File: src/rtl/gpio_bank.sv
// GPIO bank on the PicoBlaze port bus: direction, synchronised input, edge-detect IRQ.
// Optional input debounce filter enabled by defining GPIO_DEBOUNCE_EN.
module gpio_bank #(
    parameter logic [7:0]  BASE_ADDR   = 8'h10,
    parameter int unsigned WIDTH       = 8,
    parameter int unsigned SYNC_STAGES = 2,
    parameter int unsigned DB_CYCLES   = 16
) (
    input  logic             clk,
    input  logic             rst,
    input  logic [7:0]       address,
    input  logic [7:0]       value_in,
    input  logic             wen,
    input  logic             ren,
    output logic [7:0]       data_out,
    output logic             hit,
    input  logic [WIDTH-1:0] pins_in,
    output logic [WIDTH-1:0] pins_out,
    output logic [WIDTH-1:0] pins_oe,
    output logic             irq,
    input  logic             irq_ack
);

    localparam logic [7:0] OFS_OUT    = 8'd0;
    localparam logic [7:0] OFS_DIR    = 8'd1;
    localparam logic [7:0] OFS_IN     = 8'd2;
    localparam logic [7:0] OFS_STATUS = 8'd3;
    localparam logic [7:0] OFS_MASK   = 8'd4;
    localparam logic [7:0] OFS_EDGE   = 8'd5;

    logic [7:0]       offset;
    logic [WIDTH-1:0] wdata;
    logic             wr_out, wr_dir, wr_status, wr_mask, wr_edge;

    logic [WIDTH-1:0] out_q, dir_q, status_q, mask_q, edge_sel_q;
    logic [WIDTH-1:0] sync_q [SYNC_STAGES];
    logic [WIDTH-1:0] synced, filt, prev_q;
    logic [WIDTH-1:0] edge_c, clr_c;

    // ren carries no side effect; upper value_in bits are dropped when WIDTH < 8
    logic unused_cfg;
    assign unused_cfg = ^{ren, value_in, DB_CYCLES};

    // Address decode over BASE_ADDR..BASE_ADDR+5, computed in 9 bits to avoid wrap
    assign offset = 8'(address - BASE_ADDR);
    assign hit    = ({1'b0, address} >= {1'b0, BASE_ADDR}) &&
                    ({1'b0, address} <= ({1'b0, BASE_ADDR} + 9'd5));
    assign wdata  = value_in[WIDTH-1:0];

    assign wr_out    = wen && hit && (offset == OFS_OUT);
    assign wr_dir    = wen && hit && (offset == OFS_DIR);
    assign wr_status = wen && hit && (offset == OFS_STATUS);
    assign wr_mask   = wen && hit && (offset == OFS_MASK);
    assign wr_edge   = wen && hit && (offset == OFS_EDGE);

    // Pad input synchroniser
    always_ff @(posedge clk) begin
        if (rst) begin
            for (int unsigned i = 0; i < SYNC_STAGES; i++) begin
                sync_q[i] <= '0;
            end
        end else begin
            sync_q[0] <= pins_in;
            for (int unsigned i = 1; i < SYNC_STAGES; i++) begin
                sync_q[i] <= sync_q[i-1];
            end
        end
    end

    assign synced = sync_q[SYNC_STAGES-1];

`ifdef GPIO_DEBOUNCE_EN
    localparam logic [7:0] DB_LAST = 8'(DB_CYCLES - 1);

    logic [7:0]       db_cnt [WIDTH];
    logic [WIDTH-1:0] filt_q;

    // Filtered bit follows synced only after DB_CYCLES consecutive disagreeing clocks
    always_ff @(posedge clk) begin
        if (rst) begin
            filt_q <= '0;
            for (int unsigned i = 0; i < WIDTH; i++) begin
                db_cnt[i] <= '0;
            end
        end else begin
            for (int unsigned i = 0; i < WIDTH; i++) begin
                if (synced[i] == filt_q[i]) begin
                    db_cnt[i] <= '0;
                end else if (db_cnt[i] >= DB_LAST) begin
                    filt_q[i] <= synced[i];
                    db_cnt[i] <= '0;
                end else begin
                    db_cnt[i] <= db_cnt[i] + 8'd1;
                end
            end
        end
    end

    assign filt = filt_q;
`else
    assign filt = synced;
`endif

    // Per-pin edge select and STATUS clear sources
    always_comb begin
        edge_c = (filt & ~prev_q & ~edge_sel_q) | (~filt & prev_q & edge_sel_q);
        clr_c  = '0;
        if (wr_status) begin
            clr_c = clr_c | wdata;
        end
        if (irq_ack) begin
            clr_c = clr_c | mask_q;
        end
    end

    // Control registers, edge history, sticky status and irq; a new edge beats a clear
    always_ff @(posedge clk) begin
        if (rst) begin
            out_q      <= '0;
            dir_q      <= '0;
            status_q   <= '0;
            mask_q     <= '0;
            edge_sel_q <= '0;
            prev_q     <= '0;
            irq        <= 1'b0;
        end else begin
            if (wr_out)  out_q      <= wdata;
            if (wr_dir)  dir_q      <= wdata;
            if (wr_mask) mask_q     <= wdata;
            if (wr_edge) edge_sel_q <= wdata;
            prev_q   <= filt;
            status_q <= (status_q & ~clr_c) | edge_c;
            irq      <= |(status_q & mask_q);
        end
    end

    assign pins_out = out_q;
    assign pins_oe  = dir_q;

    // Read mux; zero when not addressed so banks can be OR-ed together
    always_comb begin
        data_out = 8'h00;
        if (hit) begin
            case (offset)
                OFS_OUT:    data_out = 8'(out_q);
                OFS_DIR:    data_out = 8'(dir_q);
                OFS_IN:     data_out = 8'(filt);
                OFS_STATUS: data_out = 8'(status_q);
                OFS_MASK:   data_out = 8'(mask_q);
                OFS_EDGE:   data_out = 8'(edge_sel_q);
                default:    data_out = 8'h00;
            endcase
        end
    end

endmodule

File: config.mk
export PLATFORM = ihp-sg13g2
export DESIGN_NAME = gpio_bank
export DESIGN_NICKNAME = d
export VERILOG_FILES = /design/src/rtl/gpio_bank.sv
export SDC_FILE = /design/constraint.sdc
export NUM_CORES = 1
export LEC_CHECK = 0
export BUFFER_PORTS_ARGS = -buffer_cell sg13g2_buf_2
export CAP_MARGIN = 20
export CORE_MARGIN = 20
export CORE_UTILIZATION = 30
export DETAILED_ROUTE_END_ITERATION = 8
export GPL_TIMING_DRIVEN = 0
export PLACE_DENSITY = 0.51
export SLEW_MARGIN = 25
export SYNTH_ARGS = -nofsm -noshare
export SYNTH_HDL_FRONTEND = slang
export SYNTH_SLANG_ARGS = --single-unit
export TNS_END_PERCENT = 20
File: constraint.sdc
create_clock -name clk -period 1 [get_ports clk]
set_input_delay 0.1 -clock clk [delete_from_list [all_inputs] [get_ports clk]]
set_output_delay 0.1 -clock clk [all_outputs]
set_load 0.03 [all_outputs]
==> impl_metrics.toml, run 1 <==
[detailed_routing]
wl_metal3_um = 6880
wl_um = 15000
first_pass_iters = 4
wire_per_inst_um = 29.3
num_vias = 2686
ant_nets = 0
drt_iter0_markers = 99
wl_metal4_um = 739
vias_per_cell = 5.26
drc_errors = 0
wirelength_metal2_um = 7360

[synthesis]
yosys_warnings = 1
synth-seq-cells = 65
synth_top_area_cell = "dfrbpq_1"
netlist_area_mm2 = 0.00604
seq_area_frac_synth = 0.527
syn_inst = 323
ys_top_cells_by_area = "dfrbpq_1 53%, mux2_1 13%, nor2b_1 10%"
synth_cell_types = 23
syn_area_per_cell_um2 = 18.7
synth_top_area_frac = 0.527

[floorplan]
taps = 0
ioPinCount = 55
fp.coreArea_mm2 = 0.0193
die_h_um = 182
start_util = 0.313
row_count = 36
dieArea_mm2 = 0.0331
die_w_um = 182

[finish]
fin_area_mm2 = 0.00866
diodes = 0
synthToLayoutAreaGrowth_pct = 43.5
layout-drive-gt1-share = 0.270
layout.nets = 527
final_util = 0.450

[sta]
final.setup.worst_slack_ns = -0.0352
drv_fanout = 1
setup_viol = 6
min_period_over_period = 1.04
skew_ns = 0.00952
min_period_ns = 1.04
slew_headroom = 0.876
drv_slew = 0
fmax_mhz = 966
rsz0062_at_grt = "true"
worst_pin_slew_ns = 0.311
finalSetupTns_ns = -0.0845
hold_viol = 0

[global_routing]
grtUsageTotal = 0.0622
grt_pass1_vias = 2904
antenna_found_initial = 0
grt_max_degree = 17
grt_overflow = 0
grt_pass1_wl_um = 21900

[run]
max_cap_viol_count = 0

[clocking]
worstSkewPairLatency_ns = 0.30
clock-root-buffer = "buf_8"
htreeDepth = 4
clk_pin_slew_ns = 0.03
cts_tree = "built"
cts.sinks = 65
cts_buffer_depth = 2
numCtsBuffers = 17

[min_path]
hold_start = "value_in[1]"
holdPathEnd = "status_q[1]$_SDFF_PP0_"
hold_depth = 4
hold_path.class = "primary input to register"

[critical_path]
cp.required_ns = 0.90
path_class = "register to output port"
r2r-start = "mask_q[6]$_SDFFE_PP0P_"
slowest_stage = "dfrbpq_1"
crit_fanout = 3
path_buf_inv = 2
cp.arrival_ns = 0.94
path_delay_family = "buffers and inverters"
critPathMaxStageDelay_ns = 0.18
r2r_cells = 4
crit_path_start_kind = "register"
rrSetupSlack_ns = 0.27
crit_chain = "inv_1 > o21ai_1 > nand2_1 > a21oi_1 > buf_2"
r2r-end = "irq$_SDFF_PP0_"
cp-end-kind = "output port"

[placement]
gp_congestion = 0.526
hpwl_um = 10900
io_buffer_count = 50
placed_area_mm2 = 0.00708

[pwr]
ir_worst_vdd_uv = 24300
p_leak_nw = 723
powerDensity_mw_per_mm2 = 860
total_power_mw = 7.45

[status]
outcome = "finished with violations"
violations = "max-fanout violations, negative setup slack"
## layout make-up
type | count | area (µm²)
fillers | 1167 | 10600
repair buffers | 93 | 1220
plain buffers | 19 | 189
clock inverters | 15 | 81.6
inverters | 9 | 52.6
clock buffers | 17 | 749
multi-input cells | 228 | 2660
tie cells | 65 | 472
flip-flops and latches | 65 | 3240
## worst reg2reg max path, delay by kind of cell (launching register included)
kind / cells / stage delay (ns)
AOI/OAI and AO/OA: 1 / 0.11
buffers and inverters: 1 / 0.10
DFF: 1 / 0.18
and+or+nand+nor: 2 / 0.22
## power by group
part / switching (mW) / total, mW / internal [mW]
Sequential: 0.0181 / 3.61 / 3.59
Clock: 1.00 / 3.44 / 2.43
Combinational: 0.197 / 0.398 / 0.200
## cell families after synthesis
logic type	count (synthesis)	share of synthesized area
other	1	0.00120
flip-flops	65	0.527
AO/OA/AOI/OAI	51	0.0787
buffers and inverters	29	0.0391
AND/OR/NAND/NOR	129	0.193
multiplexers	48	0.161
## per-layer routing
metal / vias to the layer above / part of all wire / track usage
Metal1: 1456 / - / -
Metal2: 1143 / 0.49 / 0.146
Metal3: 85 / 0.46 / 0.106
Metal4: 2 / 0.049 / 0.00162
Metal5: - / 0.00093 / 0
## placed cells by master (no fill, tap or decap)
cell type / instances
nand4_1: 2
o21ai_1: 19
nor3_1: 8
nor3_2: 2
a21oi_2: 8
or2_1: 2
nand2_1: 6
buf_8: 16
nand3_1: 11
nor2b_2: 2
mux4_1: 5
inv_1: 22
nor2b_1: 66
nor2_1: 9
buf_4: 11
dfrbpq_1: 36
buf_1: 28
buf_16: 19
nand2b_1: 19
a21oi_1: 17
tiehi: 65
dfrbpq_2: 29
mux2_1: 43
buf_2: 47
dlygate4sd3_1: 8
inv_2: 2
nor2_2: 2
a22oi_1: 7
## repair_timing
item                       CTS  global route
setup endpoints to repair   50            41
setup buffers               16             2
hold buffers                 8             0
pin swaps                   11             4
hold endpoints to repair     8             0
resized for setup           84            10
## stage by stage
| step | hold WS [ns] | std cells | setup WS (ns) |
|---|---|---|---|
| 3_5_place_dp | 0.251 | 454 | -0.649 |
| 2_1_floorplan | 0.190 | 387 | 0.000828 |
| 6_report | 0.0623 | 511 | -0.0352 |
| 3_3_place_gp | 0.248 | 437 | -0.476 |
| 5_1_grt | 0.0445 | 511 | -0.111 |
| 4_1_cts | 0.0332 | 509 | -0.151 |
## worst max-delay path by stage
| stage | from | end | slack (ns) | cells past startpoint |
|---|---|---|---|---|
| 6_report | sync_q[0][10]$_SDFF_PP0_ | data_out[2] | -0.04 | 5 |
| 5_1_grt | sync_q[0][10]$_SDFF_PP0_ | data_out[2] | -0.11 | 5 |
| 4_1_cts | address[7] | pins_out[7]$_SDFFE_PP0P_ | -0.15 | 7 |
| 3_5_place_dp | address[3] | pins_oe[6]$_SDFFE_PP0P_ | -0.65 | 7 |
| 3_3_place_gp | address[3] | pins_oe[4]$_SDFFE_PP0P_ | -0.48 | 6 |
| 2_1_floorplan | address[2] | pins_oe[2]$_SDFFE_PP0P_ | 0.0008 | 6 |
## cells in the mapped netlist
cell type,count
nand4_1,2
o21ai_1,19
nor3_1,8
buf_2,2
nand3_1,11
buf_8,1
nor2b_2,1
tiehi,1
dfrbpq_1,65
a21oi_1,25
or2_1,2
nor2b_1,67
nor2_1,10
a22oi_1,7
nand2_1,6
mux4_1,5
inv_1,9
nand2b_1,19
nor2_2,1
buf_4,3
mux2_1,43
nor3_2,2
buf_1,14
## flip-flops by register name, summed over array words and instances, names as in the netlist
signal and count:
prev_q 8, status_q 8, sync_q 16, edge_sel_q 8, irq 1, pins_oe 8
pins_out 8, mask_q 8
No activity file was read; power rests on OpenSTA's default activity.
==> inputs of run 2 (changes only) <==
--- a/config.mk
+++ b/config.mk
@@ -9,9 +9,11 @@
 export CAP_MARGIN = 20
 export CORE_MARGIN = 20
 export CORE_UTILIZATION = 30
+export CTS_CLUSTER_SIZE = 8
 export DETAILED_ROUTE_END_ITERATION = 8
 export GPL_TIMING_DRIVEN = 0
 export PLACE_DENSITY = 0.51
+export SKIP_CTS_REPAIR_TIMING = 1
 export SLEW_MARGIN = 25
 export SYNTH_ARGS = -nofsm -noshare
 export SYNTH_HDL_FRONTEND = slang
==> impl_metrics.toml, run 2 (synthesized netlist as in run 1, its figures left out) <==
[status]
outcome = "finished with violations"
violations = "max-fanout violations, negative setup slack"

[floorplan]
die_w_um = 182
start_util = 0.313
die_h_um = 182
ioPinCount = 55
taps = 0
row_count = 36
fp.coreArea_mm2 = 0.0193
dieArea_mm2 = 0.0331

[finish]
synthToLayoutAreaGrowth_pct = 42.5
layout-drive-gt1-share = 0.272
nFillCells = 1173
diodes = 0
regMostFlops = "sync_q"
stdcell_count = 507
final_cell_mix = "66 x nor2b_1, 65 x tiehi, 48 x buf_2, 43 x mux2_1, 37 x dfrbpq_1"
final_common_cell = "nor2b_1"
largest_reg_flops = 16
layout.nets = 523

[pwr]
total_power_mw = 7.45
powerDensity_mw_per_mm2 = 865
ir_worst_vdd_uv = 11500
p_leak_nw = 725

[clocking]
numCtsBuffers = 17
cts_buffer_depth = 2
clk_pin_slew_ns = 0.03
cts.sinks = 65
cts_tree = "built"
clock-root-buffer = "buf_8"
worstSkewPairLatency_ns = 0.30
htreeDepth = 4

[critical_path]
cp-end-kind = "output port"
r2r-start = "mask_q[6]$_SDFFE_PP0P_"
rrSetupSlack_ns = 0.26
cp.arrival_ns = 0.93
r2r_cells = 4
r2r-end = "irq$_SDFF_PP0_"
crit_path_start_kind = "register"
crit_fanout = 4
path_class = "register to output port"
cp.required_ns = 0.90

[sta]
fmax_mhz = 974
drv_fanout = 1
rsz0062_at_grt = "true"
setup_viol = 8
worst_pin_slew_ns = 0.332
final.setup.worst_slack_ns = -0.0272
skew_ns = 0.00891
min_period_ns = 1.03
slew_headroom = 0.868
hold_viol = 0
min_period_over_period = 1.03
drv_slew = 0
holdWs_ns = 0.0629

[detailed_routing]
vias_per_cell = 5.34
wl_um = 14800
ant_nets = 0
wire_per_inst_um = 29.2
wirelength_metal2_um = 7370
wl_metal3_um = 6930
drt_iter0_markers = 82
wl_metal4_um = 521
first_pass_iters = 4
drc_errors = 0
num_vias = 2705
highest_layer = "Metal4"

[placement]
hpwl_um = 10900
io_buffer_count = 50
numPlacedInstances = 454
gp_congestion = 0.526

[global_routing]
grt_pass1_vias = 2829
antenna_found_initial = 0
grt_overflow = 0
grtUsageTotal = 0.0608
grt_pass1_wl_um = 21300
grt_max_degree = 17

[run]
max_cap_viol_count = 0

[min_path]
hold_path.class = "primary input to register"
hold_start = "value_in[1]"
holdPathEnd = "status_q[1]$_SDFF_PP0_"
hold_depth = 4
[run 2: worst max-delay path by stage]
stage | start | to | cells after the start
2_1_floorplan | address[2] | pins_oe[2]$_SDFFE_PP0P_ | 6
3_3_place_gp | address[3] | pins_oe[4]$_SDFFE_PP0P_ | 6
3_5_place_dp | address[3] | pins_oe[6]$_SDFFE_PP0P_ | 7
4_1_cts | address[1] | data_out[2] | 9
5_1_grt | sync_q[0][12]$_SDFF_PP0_ | data_out[4] | 4
6_report | edge_sel_q[2]$_SDFFE_PP0P_ | data_out[2] | 4
[run 2: where the power goes]
group,total [mW],internal [mW],switching (mW)
clock network,3.44,2.44,1.00
logic,0.394,0.195,0.199
registers,3.61,3.59,0.0183
total,7.45,6.22,1.22
[run 2: stage by stage]
| stage | util | cell area [µm²] | worst slack (ns) | setup TNS, ns |
|---|---|---|---|---|
| 5_1_grt | 0.447 | 8610 | -0.0904 | -0.613 |
| 3_3_place_gp | 0.361 | 6960 | -0.476 | -14.49 |
| 2_1_floorplan | - | 6500 | 0.000828 | 0 |
| 6_report | 0.447 | 8610 | -0.0272 | -0.0843 |
| 3_5_place_dp | 0.367 | 7080 | -0.649 | -28.24 |
| 4_1_cts | 0.411 | 7910 | -0.615 | -11.79 |
[run 2: cell type report]
cell class / instances / area, µm² / share of cell area
plain buffers: 20 / 227 / 0.0263
clock buffers: 17 / 749 / 0.0871
clock inverters: 15 / 81.6 / 0.00949
inverters: 9 / 56.2 / 0.00653
multi-input cells: 228 / 2670 / 0.311
flip-flops and latches: 65 / 3240 / 0.376
tie cells: 65 / 472 / 0.0548
repair buffers: 88 / 1110 / 0.129
[run 2: worst max-delay path: stages, from the launching register on]
cell      delay, ns
dfrbpq_1       0.21
mux2_1         0.14
a22oi_1        0.11
a21oi_2        0.09
buf_8          0.09
[run 2: metal layers]
metal	vias to the layer above	track usage
Metal5	-	0
Metal4	0	0.00176
Metal3	66	0.105
Metal1	1449	-
Metal2	1190	0.141
==> inputs of run 3 (changes only) <==
--- a/config.mk
+++ b/config.mk
@@ -12,7 +12,7 @@
 export CTS_CLUSTER_SIZE = 8
 export DETAILED_ROUTE_END_ITERATION = 8
 export GPL_TIMING_DRIVEN = 0
-export PLACE_DENSITY = 0.51
+export PLACE_DENSITY_LB_ADDON = 0.2
 export SKIP_CTS_REPAIR_TIMING = 1
 export SLEW_MARGIN = 25
 export SYNTH_ARGS = -nofsm -noshare
==> impl_metrics.toml, run 3 (synthesized netlist as in run 1, its figures left out) <==
[global_routing]
grt_overflow = 0
antenna_found_initial = 0
grt_pass1_wl_um = 21400
grt_max_degree = 17
grt_pass1_vias = 2910
grtUsageTotal = 0.0604

[finish]
nFillCells = 1164
layout.nets = 523
final_cell_mix = "66 x nor2b_1, 65 x tiehi, 49 x buf_2, 43 x mux2_1, 42 x dfrbpq_1"
multiInputGateArea_mm2 = 0.00268
stdcell_count = 507
synthToLayoutAreaGrowth_pct = 42.4
largest_reg_flops = 16
regMostFlops = "sync_q"
diodes = 0
layout-drive-gt1-share = 0.264
final-seq-area_mm2 = 0.00323
final_common_cell = "nor2b_1"

[sta]
skew_ns = 0.0136
hold_viol = 0
min_period_ns = 1.04
min_period_over_period = 1.04
final.setup.worst_slack_ns = -0.0371
drv_slew = 0
finalSetupTns_ns = -0.127
setup_viol = 7
rsz0062_at_grt = "true"
fmax_mhz = 964
drv_fanout = 1
worst_pin_slew_ns = 0.260
slew_headroom = 0.896

[detailed_routing]
drt_iter0_markers = 130
first_pass_iters = 4
vias_per_cell = 5.34
wl_um = 14500
ant_nets = 0
num_vias = 2707
wire_per_inst_um = 28.6
drc_errors = 0

[critical_path]
path_class = "register to output port"
cp.arrival_ns = 0.94
r2r-end = "irq$_SDFF_PP0_"
r2r_cells = 4
worstSetupEndpoint = "data_out[5]"
r2r-start = "mask_q[6]$_SDFFE_PP0P_"
worstSetupStartpoint = "pins_oe[5]$_SDFFE_PP0P_"
cp.required_ns = 0.90
cp-end-kind = "output port"
crit_fanout = 3
crit_path_start_kind = "register"
rrSetupSlack_ns = 0.27

[floorplan]
die_w_um = 182
start_util = 0.313
row_count = 36
die_h_um = 182
fp.coreArea_mm2 = 0.0193
dieArea_mm2 = 0.0331
ioPinCount = 55
taps = 0

[min_path]
hold_start = "value_in[0]"
hold_path.class = "primary input to register"

[placement]
io_buffer_count = 50
numPlacedInstances = 454
gp_congestion = 0.525
hpwl_um = 10600

[clocking]
numCtsBuffers = 17
cts_tree = "built"
htreeDepth = 4
cts_buffer_depth = 2
cts.sinks = 65
clock-root-buffer = "buf_8"
worstSkewPairLatency_ns = 0.30
clk_pin_slew_ns = 0.03

[run]
max_cap_viol_count = 0

[pwr]
total_power_mw = 7.44
powerDensity_mw_per_mm2 = 866
ir_worst_vdd_uv = 6150
p_leak_nw = 728

[status]
outcome = "finished with violations"
violations = "max-fanout violations, negative setup slack"
-- run 3: where the power goes --
group	switching [mW]	total [mW]	internal, mW
combinational	0.196	0.390	0.194
clock	1.00	3.44	2.44
sequential	0.0193	3.61	3.59
total	1.22	7.44	6.22
-- run 3: final cells by class --
class	instances	area share
flip-flops and latches	65	0.375
plain buffers	20	0.0274
clock inverters	15	0.00950
multi-input cells	228	0.312
inverters	9	0.00654
repair buffers	88	0.128
tie cells	65	0.0549
clock buffers	17	0.0871
-- run 3: metrics by stage --
stage | hold slack (ns) | instance area [µm²] | worst slack [ns] | util
after global placement | 0.248 | 6960 | -0.474 | 0.361
final | 0.0670 | 8600 | -0.0371 | 0.446
after global routing | 0.0442 | 8600 | -0.0948 | 0.446
after CTS | -0.0636 | 7910 | -0.605 | 0.411
after detailed placement | 0.249 | 7080 | -0.643 | 0.367
after floorplan | 0.190 | 6500 | 0.000828 | -
-- run 3: how the worst min path moves through the flow --
stage / cells after the start / endpoint / slack (ns)
after floorplan: 1 / sync_q[0][0]$_SDFF_PP0_ / 0.19
after global placement: 1 / sync_q[0][11]$_SDFF_PP0_ / 0.25
after detailed placement: 1 / sync_q[0][13]$_SDFF_PP0_ / 0.25
after CTS: 2 / sync_q[0][1]$_SDFF_PP0_ / -0.06
after global routing: 4 / status_q[6]$_SDFF_PP0_ / 0.04
final: 4 / status_q[0]$_SDFF_PP0_ / 0.07
-- run 3: worst max-delay path: stages (launching register included) --
cell	delay [ns]
dfrbpq_1	0.20
mux4_1	0.17
nand2b_1	0.07
a21oi_2	0.10
buf_8	0.11
-- run 3: per-layer routing --
layer / share of wire / global-route usage / wire (µm) / vias up
Metal5: 0.0023 / 0 / 34 / -
Metal4: 0.032 / 0.00487 / 470 / 6
Metal3: 0.46 / 0.105 / 6680 / 58
Metal2: 0.50 / 0.136 / 7300 / 1192
Metal1: - / - / - / 1451
